**config.mk**
```make
export PLATFORM = ihp-sg13g2
export DESIGN_NAME = onewire_bidir_sequencer
export DESIGN_NICKNAME = d
export VERILOG_FILES = /design/src/rtl/onewire_bidir_sequencer.sv
export SDC_FILE = /design/constraint.sdc
export NUM_CORES = 1
export LEC_CHECK = 0
export ABC_AREA = 1
export BUFFER_PORTS_ARGS = -buffer_cell sg13g2_buf_2
export CORE_AREA = 25 25 156 159
export CTS_BUF_LIST = sg13g2_buf_16
export DETAILED_ROUTE_END_ITERATION = 8
export DIE_AREA = 0 0 181 184
export PLACE_DENSITY = 0.45
export SETUP_SLACK_MARGIN = 0.4
export SKIP_LAST_GASP = 1
export SYNTH_ARGS = -nofsm -noshare
export SYNTH_HDL_FRONTEND = slang
export SYNTH_SLANG_ARGS = --single-unit
```
**constraint.sdc**
```tcl
create_clock -name clk -period 1.4 [get_ports clk]
set_clock_uncertainty 0.05 [all_clocks]
set_input_delay 0 -clock clk [delete_from_list [all_inputs] [get_ports clk]]
set_output_delay 0 -clock clk [all_outputs]
set_load 0.1 [all_outputs]
```
**src/rtl/onewire_bidir_sequencer.sv**
```systemverilog
// onewire_bidir_sequencer
//   Byte-level half-duplex master for a single open-drain bidirectional pin.
//   Runs reset/presence, write-byte and read-byte slot sequences from a
//   valid/ready command port and returns one response per command.
// Ports
//   clk, rst                 clock, asynchronous active-high reset
//   cmd_valid/ready/op/data  command port (op 0=RESET 1=WRITE 2=READ 3=NOP)
//   rsp_valid/ready          response handshake
//   rsp_data, rsp_pres       read byte (LSB first) / presence result
//   busy                     high whenever not IDLE
//   pin_o, pin_oe, pin_i     open-drain pad: pin_o=0, pin_oe pulls low, pin_i readback
module onewire_bidir_sequencer #(
    parameter int unsigned T_RST_LOW  = 480,
    parameter int unsigned T_PRES_SMP = 70,
    parameter int unsigned T_RST_REL  = 410,
    parameter int unsigned T_SLOT     = 70,
    parameter int unsigned T_LOW0     = 60,
    parameter int unsigned T_LOW1     = 6,
    parameter int unsigned T_SAMPLE   = 15,
    parameter int unsigned CNT_W      = 10
) (
    input  logic       clk,
    input  logic       rst,
    input  logic       cmd_valid,
    output logic       cmd_ready,
    input  logic [1:0] cmd_op,
    input  logic [7:0] cmd_data,
    output logic       rsp_valid,
    input  logic       rsp_ready,
    output logic [7:0] rsp_data,
    output logic       rsp_pres,
    output logic       busy,
    output logic       pin_o,
    output logic       pin_oe,
    input  logic       pin_i
);

    localparam logic [2:0] S_IDLE    = 3'd0;
    localparam logic [2:0] S_RST_LOW = 3'd1;
    localparam logic [2:0] S_RST_REL = 3'd2;
    localparam logic [2:0] S_SLOT    = 3'd3;
    localparam logic [2:0] S_RESP    = 3'd4;

    localparam logic [1:0] OP_RESET = 2'd0;
    localparam logic [1:0] OP_WRITE = 2'd1;
    localparam logic [1:0] OP_READ  = 2'd2;

    logic [2:0]       state, state_n;
    logic [CNT_W-1:0] cnt, cnt_n;
    logic [2:0]       bit_idx, bit_idx_n;
    logic [1:0]       op_q, op_n;
    logic [7:0]       data_q, data_n;
    logic             rsp_valid_n;
    logic [7:0]       rsp_data_n;
    logic             rsp_pres_n;
    logic             pin_oe_n;
    logic             cmd_ready_n;
    logic             busy_n;
    logic [CNT_W-1:0] low_len_n;
    logic             pin_s1, pin_s2;

    // Open-drain: only ever drive low.
    assign pin_o = 1'b0;

    // Two-flop synchroniser for the asynchronous pad readback.
    always_ff @(posedge clk or posedge rst) begin
        if (rst) begin
            pin_s1 <= 1'b1;
            pin_s2 <= 1'b1;
        end else begin
            pin_s1 <= pin_i;
            pin_s2 <= pin_s1;
        end
    end

    // State and output registers.
    always_ff @(posedge clk or posedge rst) begin
        if (rst) begin
            state     <= S_IDLE;
            cnt       <= '0;
            bit_idx   <= '0;
            op_q      <= '0;
            data_q    <= '0;
            rsp_valid <= 1'b0;
            rsp_data  <= '0;
            rsp_pres  <= 1'b0;
            pin_oe    <= 1'b0;
            cmd_ready <= 1'b1;
            busy      <= 1'b0;
        end else begin
            state     <= state_n;
            cnt       <= cnt_n;
            bit_idx   <= bit_idx_n;
            op_q      <= op_n;
            data_q    <= data_n;
            rsp_valid <= rsp_valid_n;
            rsp_data  <= rsp_data_n;
            rsp_pres  <= rsp_pres_n;
            pin_oe    <= pin_oe_n;
            cmd_ready <= cmd_ready_n;
            busy      <= busy_n;
        end
    end

    // Next-state logic; outputs are derived from the next state so the
    // registered pin_oe lines up exactly with the state it belongs to.
    always_comb begin
        state_n     = state;
        cnt_n       = cnt;
        bit_idx_n   = bit_idx;
        op_n        = op_q;
        data_n      = data_q;
        rsp_valid_n = rsp_valid;
        rsp_data_n  = rsp_data;
        rsp_pres_n  = rsp_pres;

        case (state)
            S_IDLE: begin
                if (cmd_valid && cmd_ready) begin
                    op_n       = cmd_op;
                    data_n     = cmd_data;
                    cnt_n      = '0;
                    bit_idx_n  = '0;
                    rsp_data_n = '0;
                    rsp_pres_n = 1'b0;
                    case (cmd_op)
                        OP_RESET: state_n = S_RST_LOW;
                        OP_WRITE,
                        OP_READ:  state_n = S_SLOT;
                        default: begin
                            state_n     = S_RESP;
                            rsp_valid_n = 1'b1;
                        end
                    endcase
                end
            end
            S_RST_LOW: begin
                if (cnt == CNT_W'(T_RST_LOW - 1)) begin
                    state_n = S_RST_REL;
                    cnt_n   = '0;
                end else begin
                    cnt_n = cnt + CNT_W'(1);
                end
            end
            S_RST_REL: begin
                if (cnt == CNT_W'(T_PRES_SMP - 1)) begin
                    rsp_pres_n = ~pin_s2;
                end
                if (cnt == CNT_W'(T_RST_REL - 1)) begin
                    state_n     = S_RESP;
                    rsp_valid_n = 1'b1;
                    cnt_n       = '0;
                end else begin
                    cnt_n = cnt + CNT_W'(1);
                end
            end
            S_SLOT: begin
                if (op_q == OP_READ && cnt == CNT_W'(T_SAMPLE - 1)) begin
                    rsp_data_n[bit_idx] = pin_s2;
                end
                if (cnt == CNT_W'(T_SLOT - 1)) begin
                    cnt_n = '0;
                    if (bit_idx == 3'd7) begin
                        state_n     = S_RESP;
                        rsp_valid_n = 1'b1;
                    end else begin
                        bit_idx_n = bit_idx + 3'd1;
                    end
                end else begin
                    cnt_n = cnt + CNT_W'(1);
                end
            end
            S_RESP: begin
                if (rsp_ready) begin
                    state_n     = S_IDLE;
                    rsp_valid_n = 1'b0;
                end
            end
            default: begin
                state_n     = S_IDLE;
                rsp_valid_n = 1'b0;
            end
        endcase

        // Write-0 holds the line low long; write-1 and read slots use the short pulse.
        low_len_n = (op_n == OP_WRITE && !data_n[bit_idx_n]) ? CNT_W'(T_LOW0) : CNT_W'(T_LOW1);

        pin_oe_n    = (state_n == S_RST_LOW) || (state_n == S_SLOT && cnt_n < low_len_n);
        cmd_ready_n = (state_n == S_IDLE) && !rsp_valid_n;
        busy_n      = (state_n != S_IDLE);
    end

endmodule

```
* Word-level counts from Yosys, hierarchy flattened
Cells that the tools add are included.
** Storage, ports and cells
- Flip-flop bits (word level) :: 41
- Bits in latches :: 0
- Memory bits (writable) :: 0
- Bits in read-only memories :: 0
- Memories :: 0
** Operators by class
- Equal/unequal tests :: 18
- Mux-type cells :: 40
- Shift operators :: 0
- Add/sub/neg operators :: 2
- Reduce and logical (&&, ||, !) cells :: 19
- Div/mod/pow operators :: 0
- Bitwise logic cells :: 1
- Order comparisons :: 4
- $mul :: 0
** Operator list (count)
- 10-bit 2-to-1 mux :: 4
- 10-bit case mux with 4 select lines :: 1
- 8-bit 2-to-1 mux :: 4
- 3-bit 2-to-1 mux :: 9
- 10-bit by 9-bit == test with 1-bit output (second input constant) :: 2
- 8-bit case mux with 2 select lines :: 1
- 3-bit case mux with 5 select lines :: 1
- 3-bit case mux with 2 select lines :: 2
- 10-bit by 1-bit adder with 10-bit output (second input constant) :: 1
- 10-bit by 4-bit == test with 1-bit output (second input constant) :: 1
- 10-bit by 7-bit == test with 1-bit output (second input constant) :: 1
- 10-bit by 6-bit < comparator with 1-bit output :: 1
- 1-bit 2-to-1 mux :: 10
- 3-bit by 2-bit == test with 1-bit output (second input constant) :: 3
- 8-bit bitwise mux :: 1
- 3-bit by 4-bit < comparator with 1-bit output (second input constant) :: 2
- 3-bit by 1-bit == test with 1-bit output (second input constant) :: 2
- 3-bit == test (second input constant) :: 2
- 1-bit logical AND :: 6
- 3-bit zero test :: 2
- 6-bit 2-to-1 mux :: 1
- 2-bit != test (second input constant) :: 3
- 3-bit AND reduction :: 2
- 1-bit case mux with 5 select lines :: 1
- 16 further kinds :: 21

* Longest topological paths before layout
Gate-level depths: netlist of run 1.
- Depth after elaboration :: 12
- Gate-level depth with buffers :: 16
- Depth with buffers taken out :: 16

* Worst setup path before layout of run 1
OpenSTA, ideal clock, no wires.
- Path kind :: flip-flop to flip-flop
- Start :: register cnt[2]
- End :: register pin_oe
- Slack :: 0.068 ns
- Cell stages (with the launch flop) :: 14
- Data arrival time :: 1.161 ns
- Buffers on the path :: 0
- Clock period less this slack :: 1.332 ns
- Path through :: dfrbpq_1 nand2_2 nor2_2 nand3_1 nor2_2 inv_2 nor2_2 nand3_1 nor2b_2 nor3_2 nand2_2 nor2b_2 nand2_2 a21oi_2
** RTL lines
- start: declaration :: RTL line 49 : logic [CNT_W-1:0] cnt, cnt_n;
- start signal: assignment :: RTL line 92 : cnt <= cnt_n;
- 10-bit by 1-bit adder with 10-bit output, or another cell as far along :: RTL line 142, 154, 170
- 10-bit 2-to-1 mux (on tied branches) :: RTL line 161, 138, 149
- 10-bit case mux with 4 select lines (*) :: RTL line 117 : case (state)
- named net cnt_n[9] :: RTL line 49
- 10-bit by 6-bit < comparator with 1-bit output (*) :: RTL line 188 : pin_oe_n = (state_n == S_RST_LOW) || (state_n == S_SLOT && cnt_n < low_len_n);
- 1-bit logical AND (*) :: RTL line 188
- 1-bit logical OR (*) :: RTL line 188
- named net pin_oe_n :: RTL line 56 : logic pin_oe_n;
- end signal: assignment :: RTL line 99 : pin_oe <= pin_oe_n;
- end: declaration :: RTL line 34 : output logic pin_oe,
Mark *: on every way through the listed nets, which the timed path passes. The rest lies on a longest branch. The select of a mux whose other input is x is not followed.
A chain may end at the register's enable or synchronous reset.

* Final worst setup path of run 1
- Start :: register cnt[1]
- End :: register bit_idx[0]
** On the way
- Cells in the longest elaborated chain, start to end :: 3
** Ends and longest elaborated chain
- 10-bit by 7-bit == test with 1-bit output :: RTL line 161 : if (cnt == CNT_W'(T_SLOT - 1)) begin
- 3-bit 2-to-1 mux :: RTL line 161
- 3-bit case mux with 2 select lines :: RTL line 117
- named net bit_idx_n[0] :: RTL line 50 : logic [2:0] bit_idx, bit_idx_n;
- end signal: assignment :: RTL line 93 : bit_idx <= bit_idx_n;
- end: declaration :: RTL line 50
The timed path passes the listed nets, and every way through them passes these cells.

==> results of run 1 <==
how the worst max path moves through the flow:
stage / start / cells after the start / slack [ps] / end
5_1_grt: cnt[1] / 17 / -190 / bit_idx[0]
3_3_place_gp: cnt[1] / 17 / -90 / pin_oe
3_5_place_dp: cnt[1] / 17 / -120 / pin_oe
4_1_cts: cnt[1] / 17 / -60 / pin_oe
6_report: cnt[1] / 17 / -80 / bit_idx[0]
2_1_floorplan: cnt[0] / 13 / 100 / pin_oe
layout make-up:
class	instances	area, um^2	area share [%]
Multi-Input combinational cell	184	1810	31.9
Tie cell	1	7.26	0.128
Inverter	46	279	4.92
Sequential cell	41	2020	35.6
Clock buffer	9	408	7.20
Timing Repair Buffer	131	1120	19.7
Clock inverter	7	38.1	0.672
repair_timing:
item                                    4_1_cts  5_1_grt
hold endpoints to repair                      6        8
endpoints found under the setup margin       29       37
gates resized for setup                      35        8
setup buffers                                18        6
cloned                                        0        0
pin swaps                                    19       12
critical path, cell delays in order (launching register included):
cell and delay [ps]:
dfrbpq_2 180, inv_2 30, nand2_2 60, inv_2 40
nor2b_2 100, buf_1 80, nand3_1 100, nand2_1 80
nand2_2 100, nand2_2 70, buf_1 70, buf_1 60
buf_2 70, buf_1 60, buf_1 60, buf_1 60
buf_1 60, inv_1 20
layer usage:
layer	up-vias	GRT usage, %
Metal1	1209	-
Metal2	937	8.89
Metal3	13	6.80
Metal4	0	0
Metal5	-	0
flip-flops by register name (all words and copies together), names as in the netlist, 2 cells and up:
name      count
bit_idx       3
cnt          10
data_q        8
op_q          2
rsp_data      8
state         3
report_power, final:
part | switching, uW | total (uW) | internal (uW)
registers | 108 | 2050 | 1940
logic | 745 | 1300 | 559
clock network | 406 | 1350 | 948
kinds of logic (layout without fill, tap and decap cells):
| group | Yosys count | after routing |
|---|---|---|
| AO/OA/AOI/OAI | 45 | 45 |
| XOR/XNOR | 4 | 4 |
| buffers and inverters | 52 | 193 |
| flip-flops | 41 | 41 |
| multiplexers | 7 | 7 |
| other | 1 | 1 |
| AND/OR/NAND/NOR | 128 | 128 |
cell usage in the layout (no fill, tap or decap), types with 10 or more instances in the layout:
cell | Yosys | final
buf_1 | 2 | 84
buf_2 | 3 | 40
dfrbpq_1 | 41 | 36
inv_1 | 39 | 41
inv_2 | 7 | 10
nand2_1 | 47 | 35
nand2_2 | 7 | 19
nand3_1 | 23 | 23
nor2_1 | 17 | 15
o21ai_1 | 33 | 33
per-stage QoR:
| step | hold WS (ps) | std cells | utilization [%] |
|---|---|---|---|
| 2_1_floorplan | 0.838 | 278 | - |
| 3_3_place_gp | 62.9 | 376 | 27.9 |
| 3_5_place_dp | 64.0 | 376 | 27.9 |
| 4_1_cts | -15.6 | 413 | 32.5 |
| 5_1_grt | -27.6 | 419 | 32.8 |
| 6_report | -1.87 | 419 | 32.8 |
==> flow_summary.ini, run 1 <==
[synthesis]
syn_nets = 293
synthCells = 278
syn-cell-area_um2 = 4040
synth_warnings = 1
synth-simple-area-share_pct = 27.3
ys_top_cells_by_area = dfrbpq_1 (50%), nand2_1 (8.4%), o21ai_1 (7.4%)
synth_compound_area_share_pct = 10.4
avgSynthCellArea_um2 = 14.5
synthFlopType = dfrbpq_1
synth-seq-cells = 41
synth_xor_xnor_area_share_pct = 1.44
synth-seq-area-share_pct = 49.7
yosysTopAreaCell = dfrbpq_1
synthMuxAreaShare_pct = 3.14
yosys-top-cells-count = nand2_1 (47), dfrbpq_1 (41), inv_1 (39)
synth_comb_area_leader = simple AND/OR/NAND/NOR gates
synth_most_common_cell = nand2_1
synth.top_cell.area_share_pct = 49.7
ys_types = 26

[clocking]
clk_path_buf_depth = 2
cts_tree = built
cts_root_buffer = buf_16
cts_hold_buf = 3
cts.sinks = 41
cts_inserted_buffers = 9
clkTransAtPathRegs_ps = 20
cts_max_level = 3
clk_latency_ps = 160

[placement]
pre_cts_ws_ps = -121
hpwl_um = 7170
portBuffers = 27
routabilityCongestion = 0.463
postPlaceCellArea_um2 = 4830

[global_routing]
grt_antenna_before_repair = 0
grt_max_degree = 9
grt_usage_pct = 3.87
overflow = 0
grt_pass1_vias = 2422
grt_pass1_wl_um = 14500

[worst_setup_path]
r2r_end = bit_idx[0]
arrival_ps = 1490
worstPathRequired_ps = 1400
reg2reg_depth = 17
crit_path_end_kind = flip-flop
path_max_fanout = 5
ff2ff_setup_slack_ps = -80
start_kind = flip-flop
timing.rr.start = cnt[1]
path_class = flip-flop to flip-flop

[routing]
wl_per_cell_um = 21.9
wl_metal3_um = 4370
ant_nets = 0
drcViolationCount = 0
drt-pass1-iter-count = 4
wl_metal2_um = 4690
vias = 2159
routed_wl_um = 9160
first_iter_violations = 60
highest_layer = Metal4
vias_per_cell = 5.15
metal4_length_um = 92

[worst_hold_path]
hold_depth = 2
min-delay-start = cmd_data[3]
holdPathEnd = data_q[3]
hold_path.class = primary input to flip-flop

[power_and_ir_drop]
p_leak_uw = 0.749
powerDensity_nw_per_um2 = 829
power.total_uw = 4710
max-vdd-ir-drop_v = 0.0239

[sta]
fmax_ghz = 0.673
setup_viol = 2
rsz0062_at_grt = yes
tightest_slew_ps = 240
drv_slew = 0
timing.final.ws_setup_ps = -84.9
fin_setup_tns_ps = -129
fin_crit_ps = 1480
drv_fanout = 0
hold_violations = 1
fin_crit_sh_pct = 106
whs_ps = -1.87
slew_headroom_pct = 90.4

[floorplan]
die_h_um = 184
start_util_pct = 23.4
rows = 35
io_pins = 29
tapCellCount = 0
dieArea_um2 = 33300
coreArea_um2 = 17300
die_w_um = 181

[layout]
stdcell_area_um2 = 5670
syn2layout_area_growth_pct = 40.4
drive_gt1_share_pct = 25.8
diodes = 0
fill_cells = 1186
nets = 429

[run_status]
violations = hold timing, setup timing
outcome = finished with violations

[run]
maxCapViolCount = 0
Power figures use the tool's default switching activity.
==> inputs of run 2 (changes only) <==
Settings changed: BUFFER_PORTS_ARGS -buffer_cell sg13g2_buf_2 to -buffer_cell sg13g2_buf_1.
==> run 2 against run 1 <==
  * The flow finishes with violations (setup timing)
  * Global-route usage increased by 0.11 points
  * First-iteration DRC count rose by 38%
  * Setup slack gained 28 ps
  * Critical path depth fell by 1
  * Die area unchanged
  * Non-clock buffer count grew 14
  * Design area up 2.9%
  * Hold slack improved by 8.1 ps
  * Combinational power hardly changed
  * Sequential share of layout area fell by 0.92 points
  * Sequential power barely moved
==> flow_summary.ini, run 2 (synthesized netlist as in run 1, its figures left out) <==
[global_routing]
grt_max_degree = 9
grt_antenna_before_repair = 0
grt_usage_pct = 3.98
grt_pass1_vias = 2309
grt_pass1_wl_um = 14700
overflow = 0

[sta]
fin_crit_sh_pct = 104
hold_violations = 0
fin_crit_ps = 1460
timing.final.ws_setup_ps = -56.4
tightest_slew_ps = 426
drv_fanout = 0
slew_headroom_pct = 83.0
fmax_ghz = 0.687
rsz0062_at_grt = yes
setup_viol = 3
drv_slew = 0

[clocking]
cts_tree = built
clk_path_buf_depth = 2
cts_max_level = 3
cts.sinks = 41
cts_inserted_buffers = 9
cts_root_buffer = buf_16
cts_hold_buf = 4
clk_latency_ps = 160
clkTransAtPathRegs_ps = 20

[floorplan]
die_w_um = 181
die_h_um = 184
dieArea_um2 = 33300
tapCellCount = 0
start_util_pct = 23.4
coreArea_um2 = 17300
io_pins = 29
rows = 35

[worst_setup_path]
crit_chain = inv_2 > nand2_2 > inv_2 > nor2b_2 > buf_1 > nand3_1 > nand2_1 > nand2_2 > nand2_2 > buf_1 > buf_1 > buf_1 > buf_1 > buf_1 > buf_1 > inv_1
worstPathRequired_ps = 1400
cpPeakStageDelay_ps = 180
path_class = flip-flop to flip-flop
start_kind = flip-flop
critPathSlowestCell = dfrbpq_2
path_max_fanout = 5
cp_common_cell = buf_1
arrival_ps = 1460
crit_path_end_kind = flip-flop

[layout]
mostFrequentLayoutCell = buf_1
diodes = 0
multiInputGateArea_um2 = 1850
top_register = cnt
drive_gt1_share_pct = 21.9
final_cell_mix = buf_1 (123), inv_1 (41), o21ai_1 (33), dfrbpq_1 (33), nand2_1 (31)
seqCellArea_um2 = 2020
syn2layout_area_growth_pct = 44.5
fin_util_pct = 33.8
fill_cells = 1164
nets = 443
largest_reg_flops = 10
reg_top3 = cnt (10), data_q (8), rsp_data (8)
stdcell_area_um2 = 5840

[placement]
routabilityCongestion = 0.467
hpwl_um = 7120
postPlaceCellArea_um2 = 4750
portBuffers = 27

[run]
maxCapViolCount = 0

[routing]
drt-pass1-iter-count = 4
vias_per_cell = 5.25
wl_per_cell_um = 21.6
wl_metal3_um = 4360
vias = 2272
first_iter_violations = 83
metal4_length_um = 153
routed_wl_um = 9360
ant_nets = 0
drcViolationCount = 0
wl_metal2_um = 4850

[power_and_ir_drop]
max-vdd-ir-drop_v = 0.0364
p_leak_uw = 0.743
powerDensity_nw_per_um2 = 798

[run_status]
violations = setup timing
outcome = finished with violations

[worst_hold_path]
hold_path.class = primary input to flip-flop
==> run 2: area by class of cell <==
cell class / instances / share of cell area, %
Inverter: 46 / 4.78
Clock buffer: 9 / 6.99
Multi-Input combinational cell: 184 / 31.7
Timing Repair Buffer: 145 / 21.2
Tie cell: 1 / 0.124
Clock inverter: 7 / 0.652
Sequential cell: 41 / 34.6
==> run 2: per-stage QoR <==
stage / hold WS [ps] / setup slack (ps) / setup TNS (ps) / instances / total power (uW)
finish: 6.25 / -56.4 / -134 / 433 / 4660
floorplan: 0.838 / 105 / 0 / 278 / 2750
global placement: 67.9 / -99.4 / -130 / 374 / 3160
global route: -8.03 / -196 / -710 / 433 / 4900
detailed placement: 70.2 / -110 / -110 / 374 / 3150
CTS: -10.2 / -36.1 / -36.1 / 421 / 4630
==> run 2: layer usage <==
layer	share of wire, %	track usage (%)
Metal4	1.6	0
Metal3	47	6.57
Metal2	52	9.72
Metal5	0	0
==> run 2: report_power, final <==
part / total, uW / internal (uW) / switching, uW
clock: 1350 / 948 / 402
combinational: 1270 / 517 / 749
sequential: 2040 / 1940 / 104
==> run 2: final timing paths <==
path	start	depth (start not counted)	end	slack (ps)
max reg2reg	cnt[1]	16	bit_idx[0]	-60
min in group asynchronous	rst	2	data_q[0]	20
min	cmd_data[1]	2	data_q[1]	6
max in group asynchronous	rst	4	state[2]	770
min reg2reg	pin_s1	0	pin_s2	140
max	cnt[1]	16	bit_idx[0]	-60
==> run 2: repair_timing <==
item | 4_1_cts | 5_1_grt
endpoints found under the hold margin | 7 | 2
pin swaps | 25 | 18
resized for setup | 36 | 27
endpoints found under the setup margin | 32 | 39
setup buffers | 27 | 12
==> run 2: critical path, delay by kind of cell (launching register included) <==
family,cells,cell delay [ps]
buffers and inverters,10,580
DFF,1,180
and+or+nand+nor,6,530
==> inputs of run 3 (changes only) <==
Settings changed: ABC_AREA 1 to not set, CORE_AREA 25 25 156 159 to 25 25 161 164, DIE_AREA 0 0 181 184 to 0 0 186 189, PLACE_DENSITY 0.45 to not set, SETUP_SLACK_MARGIN 0.4 to 0.05.
==> run 3 against run 2 <==
  * Combinational power increased by 81%
  * Critical endpoint is now pin_oe
  * Final cell count down 3.2%
  * The run still ends with setup timing unresolved
  * Critical path depth down 8
  * Routed wire length rose by 10%
  * First-iteration DRC count rose by 83%
  * Design area up 1.3%
==> flow_summary.ini, run 3 <==
[floorplan]
tapCellCount = 0
rows = 36
coreArea_um2 = 18400
dieArea_um2 = 35200
die_w_um = 186
io_pins = 29
die_h_um = 189
start_util_pct = 23.6

[power_and_ir_drop]
p_leak_uw = 0.814
power.total_uw = 5970
powerDensity_nw_per_um2 = 1010
max-vdd-ir-drop_v = 0.00993

[global_routing]
overflow = 0
grt_antenna_before_repair = 0
grt_pass1_vias = 2602
grt_max_degree = 9
grt_pass1_wl_um = 16400
grt_usage_pct = 4.17

[placement]
pre_cts_ws_ps = -134
hpwl_um = 8000
postPlaceCellArea_um2 = 5120
post-place-cells = 385
portBuffers = 27
routabilityCongestion = 0.478

[sta]
timing.final.ws_setup_ps = -89.3
hold_violations = 0
drv_fanout = 0
setup_viol = 3
fin_crit_ps = 1490
rsz0062_at_grt = yes
fin_crit_sh_pct = 106
drv_slew = 0
tightest_slew_ps = 434
slew_headroom_pct = 82.7
fmax_ghz = 0.671

[clocking]
clkTransAtPathRegs_ps = 20
cts_root_buffer = buf_16
cts_max_level = 3
cts_inserted_buffers = 9
cts.sinks = 41
clk_latency_ps = 160
clk_path_buf_depth = 2
cts_tree = built

[synthesis]
synth_warnings = 1
synth_most_common_cell = dfrbpq_1
synth-seq-cells = 41
synthCells = 278
avgSynthCellArea_um2 = 15.6
synth.top_cell.area_share_pct = 46.3
ys_top_cells_by_area = dfrbpq_1 (46%), o21ai_1 (7.3%), mux2_1 (5.4%)
ys_types = 37
syn_nets = 293
yosys-top-cells-count = dfrbpq_1 (41), o21ai_1 (35), inv_1 (21)
synth-seq-area-share_pct = 46.3
synthFlopType = dfrbpq_1
yosysTopAreaCell = dfrbpq_1
syn-cell-area_um2 = 4340

[worst_setup_path]
path_class = flip-flop to flip-flop
crit_path_end_kind = flip-flop
path_max_fanout = 6
ff2ff_setup_slack_ps = -90
arrival_ps = 1460
start_kind = flip-flop
worstPathRequired_ps = 1370

[run_status]
violations = setup timing
outcome = finished with violations

[routing]
first_iter_violations = 152
ant_nets = 0
routed_wl_um = 10300
drcViolationCount = 0
wl_per_cell_um = 24.6
drt-pass1-iter-count = 4
vias_per_cell = 5.90
vias = 2472

[layout]
drive_gt1_share_pct = 16.2
diodes = 0
final_cell_mix = buf_1 (111), dfrbpq_1 (36), o21ai_1 (35)
top_register = cnt
largest_reg_flops = 10
stdcell_area_um2 = 5920
fin_util_pct = 32.1
reg_top3 = cnt (10), data_q (8), rsp_data (8)
syn2layout_area_growth_pct = 36.4
nets = 429
final_cells = 419
mostFrequentLayoutCell = buf_1

[worst_hold_path]
hold_path.class = primary input to flip-flop

[run]
maxCapViolCount = 0
run 3: cell types whose count changed after synthesis, sizes merged, moves of 7 or more:
cell	previous run	this run
nand2	54	18
inv	46	21
nand3	23	12
buf	6	16
nor3	15	6
and2	0	7
mux2	7	14
nor4	0	7
or2	1	8
run 3: layout make-up:
type / instances / area [um^2]
Timing Repair Buffer: 141 / 1170
Fill cell: 1226 / 12500
Tie cell: 1 / 7.26
Sequential cell: 41 / 2020
Inverter: 21 / 116
Clock inverter: 7 / 38.1
Multi-Input combinational cell: 199 / 2160
Clock buffer: 9 / 408
run 3: cell families after synthesis:
group / after synthesis / synth area share (%)
compound gates: 61 / 13.6
xor+xnor: 2 / 0.669
buf+inv: 37 / 6.27
flops: 41 / 46.3
mux: 15 / 6.78
other cells: 1 / 0.167
simple gates: 121 / 26.2
run 3: critical path, stage by stage (launching register included):
cell and delay, ps:
dfrbpq_2 210, and4_1 200, and3_1 160, buf_1 140, nand3_1 110, o21ai_1 60
a22oi_1 80, or4_1 220, a221oi_1 120
run 3: power breakdown:
part / internal, uW / switching, uW / total [uW]
Sequential: 2160 / 166 / 2330
Combinational: 869 / 1430 / 2300
Clock: 948 / 390 / 1340
Total: 3980 / 1990 / 5970
run 3: stage by stage:
stage                     hold slack, ps  setup TNS [ps]
after detailed placement            59.4            -273
after floorplan                    0.838           -84.6
after global routing                9.03            -502
after CTS                           3.62           -91.4
final                               16.2            -133
after global placement              64.1            -240
run 3: final timing paths:
path                              from        end  cells after the start
max                             cnt[1]     pin_oe                      8
min                        cmd_data[6]  data_q[6]                      2
max reg2reg                     cnt[1]     pin_oe                      8
min reg2reg                     pin_s1     pin_s2                      0
max in group asynchronous          rst  data_q[2]                      4
min in group asynchronous          rst     cnt[5]                      2
run 3: what timing repair did:
item,in CTS,in global routing
pin swaps,17,20
setup buffers,8,4
cloned,0,0
hold endpoints to repair,7,0
setup endpoints to repair,13,15
gates resized for setup,18,20
hold buffers,7,0
run 3: routing by layer:
layer / track usage, % / wire length, um
Metal2: 10.5 / 5200
Metal3: 6.24 / 4320
Metal5: 0 / 0
Metal4: 0.402 / 781
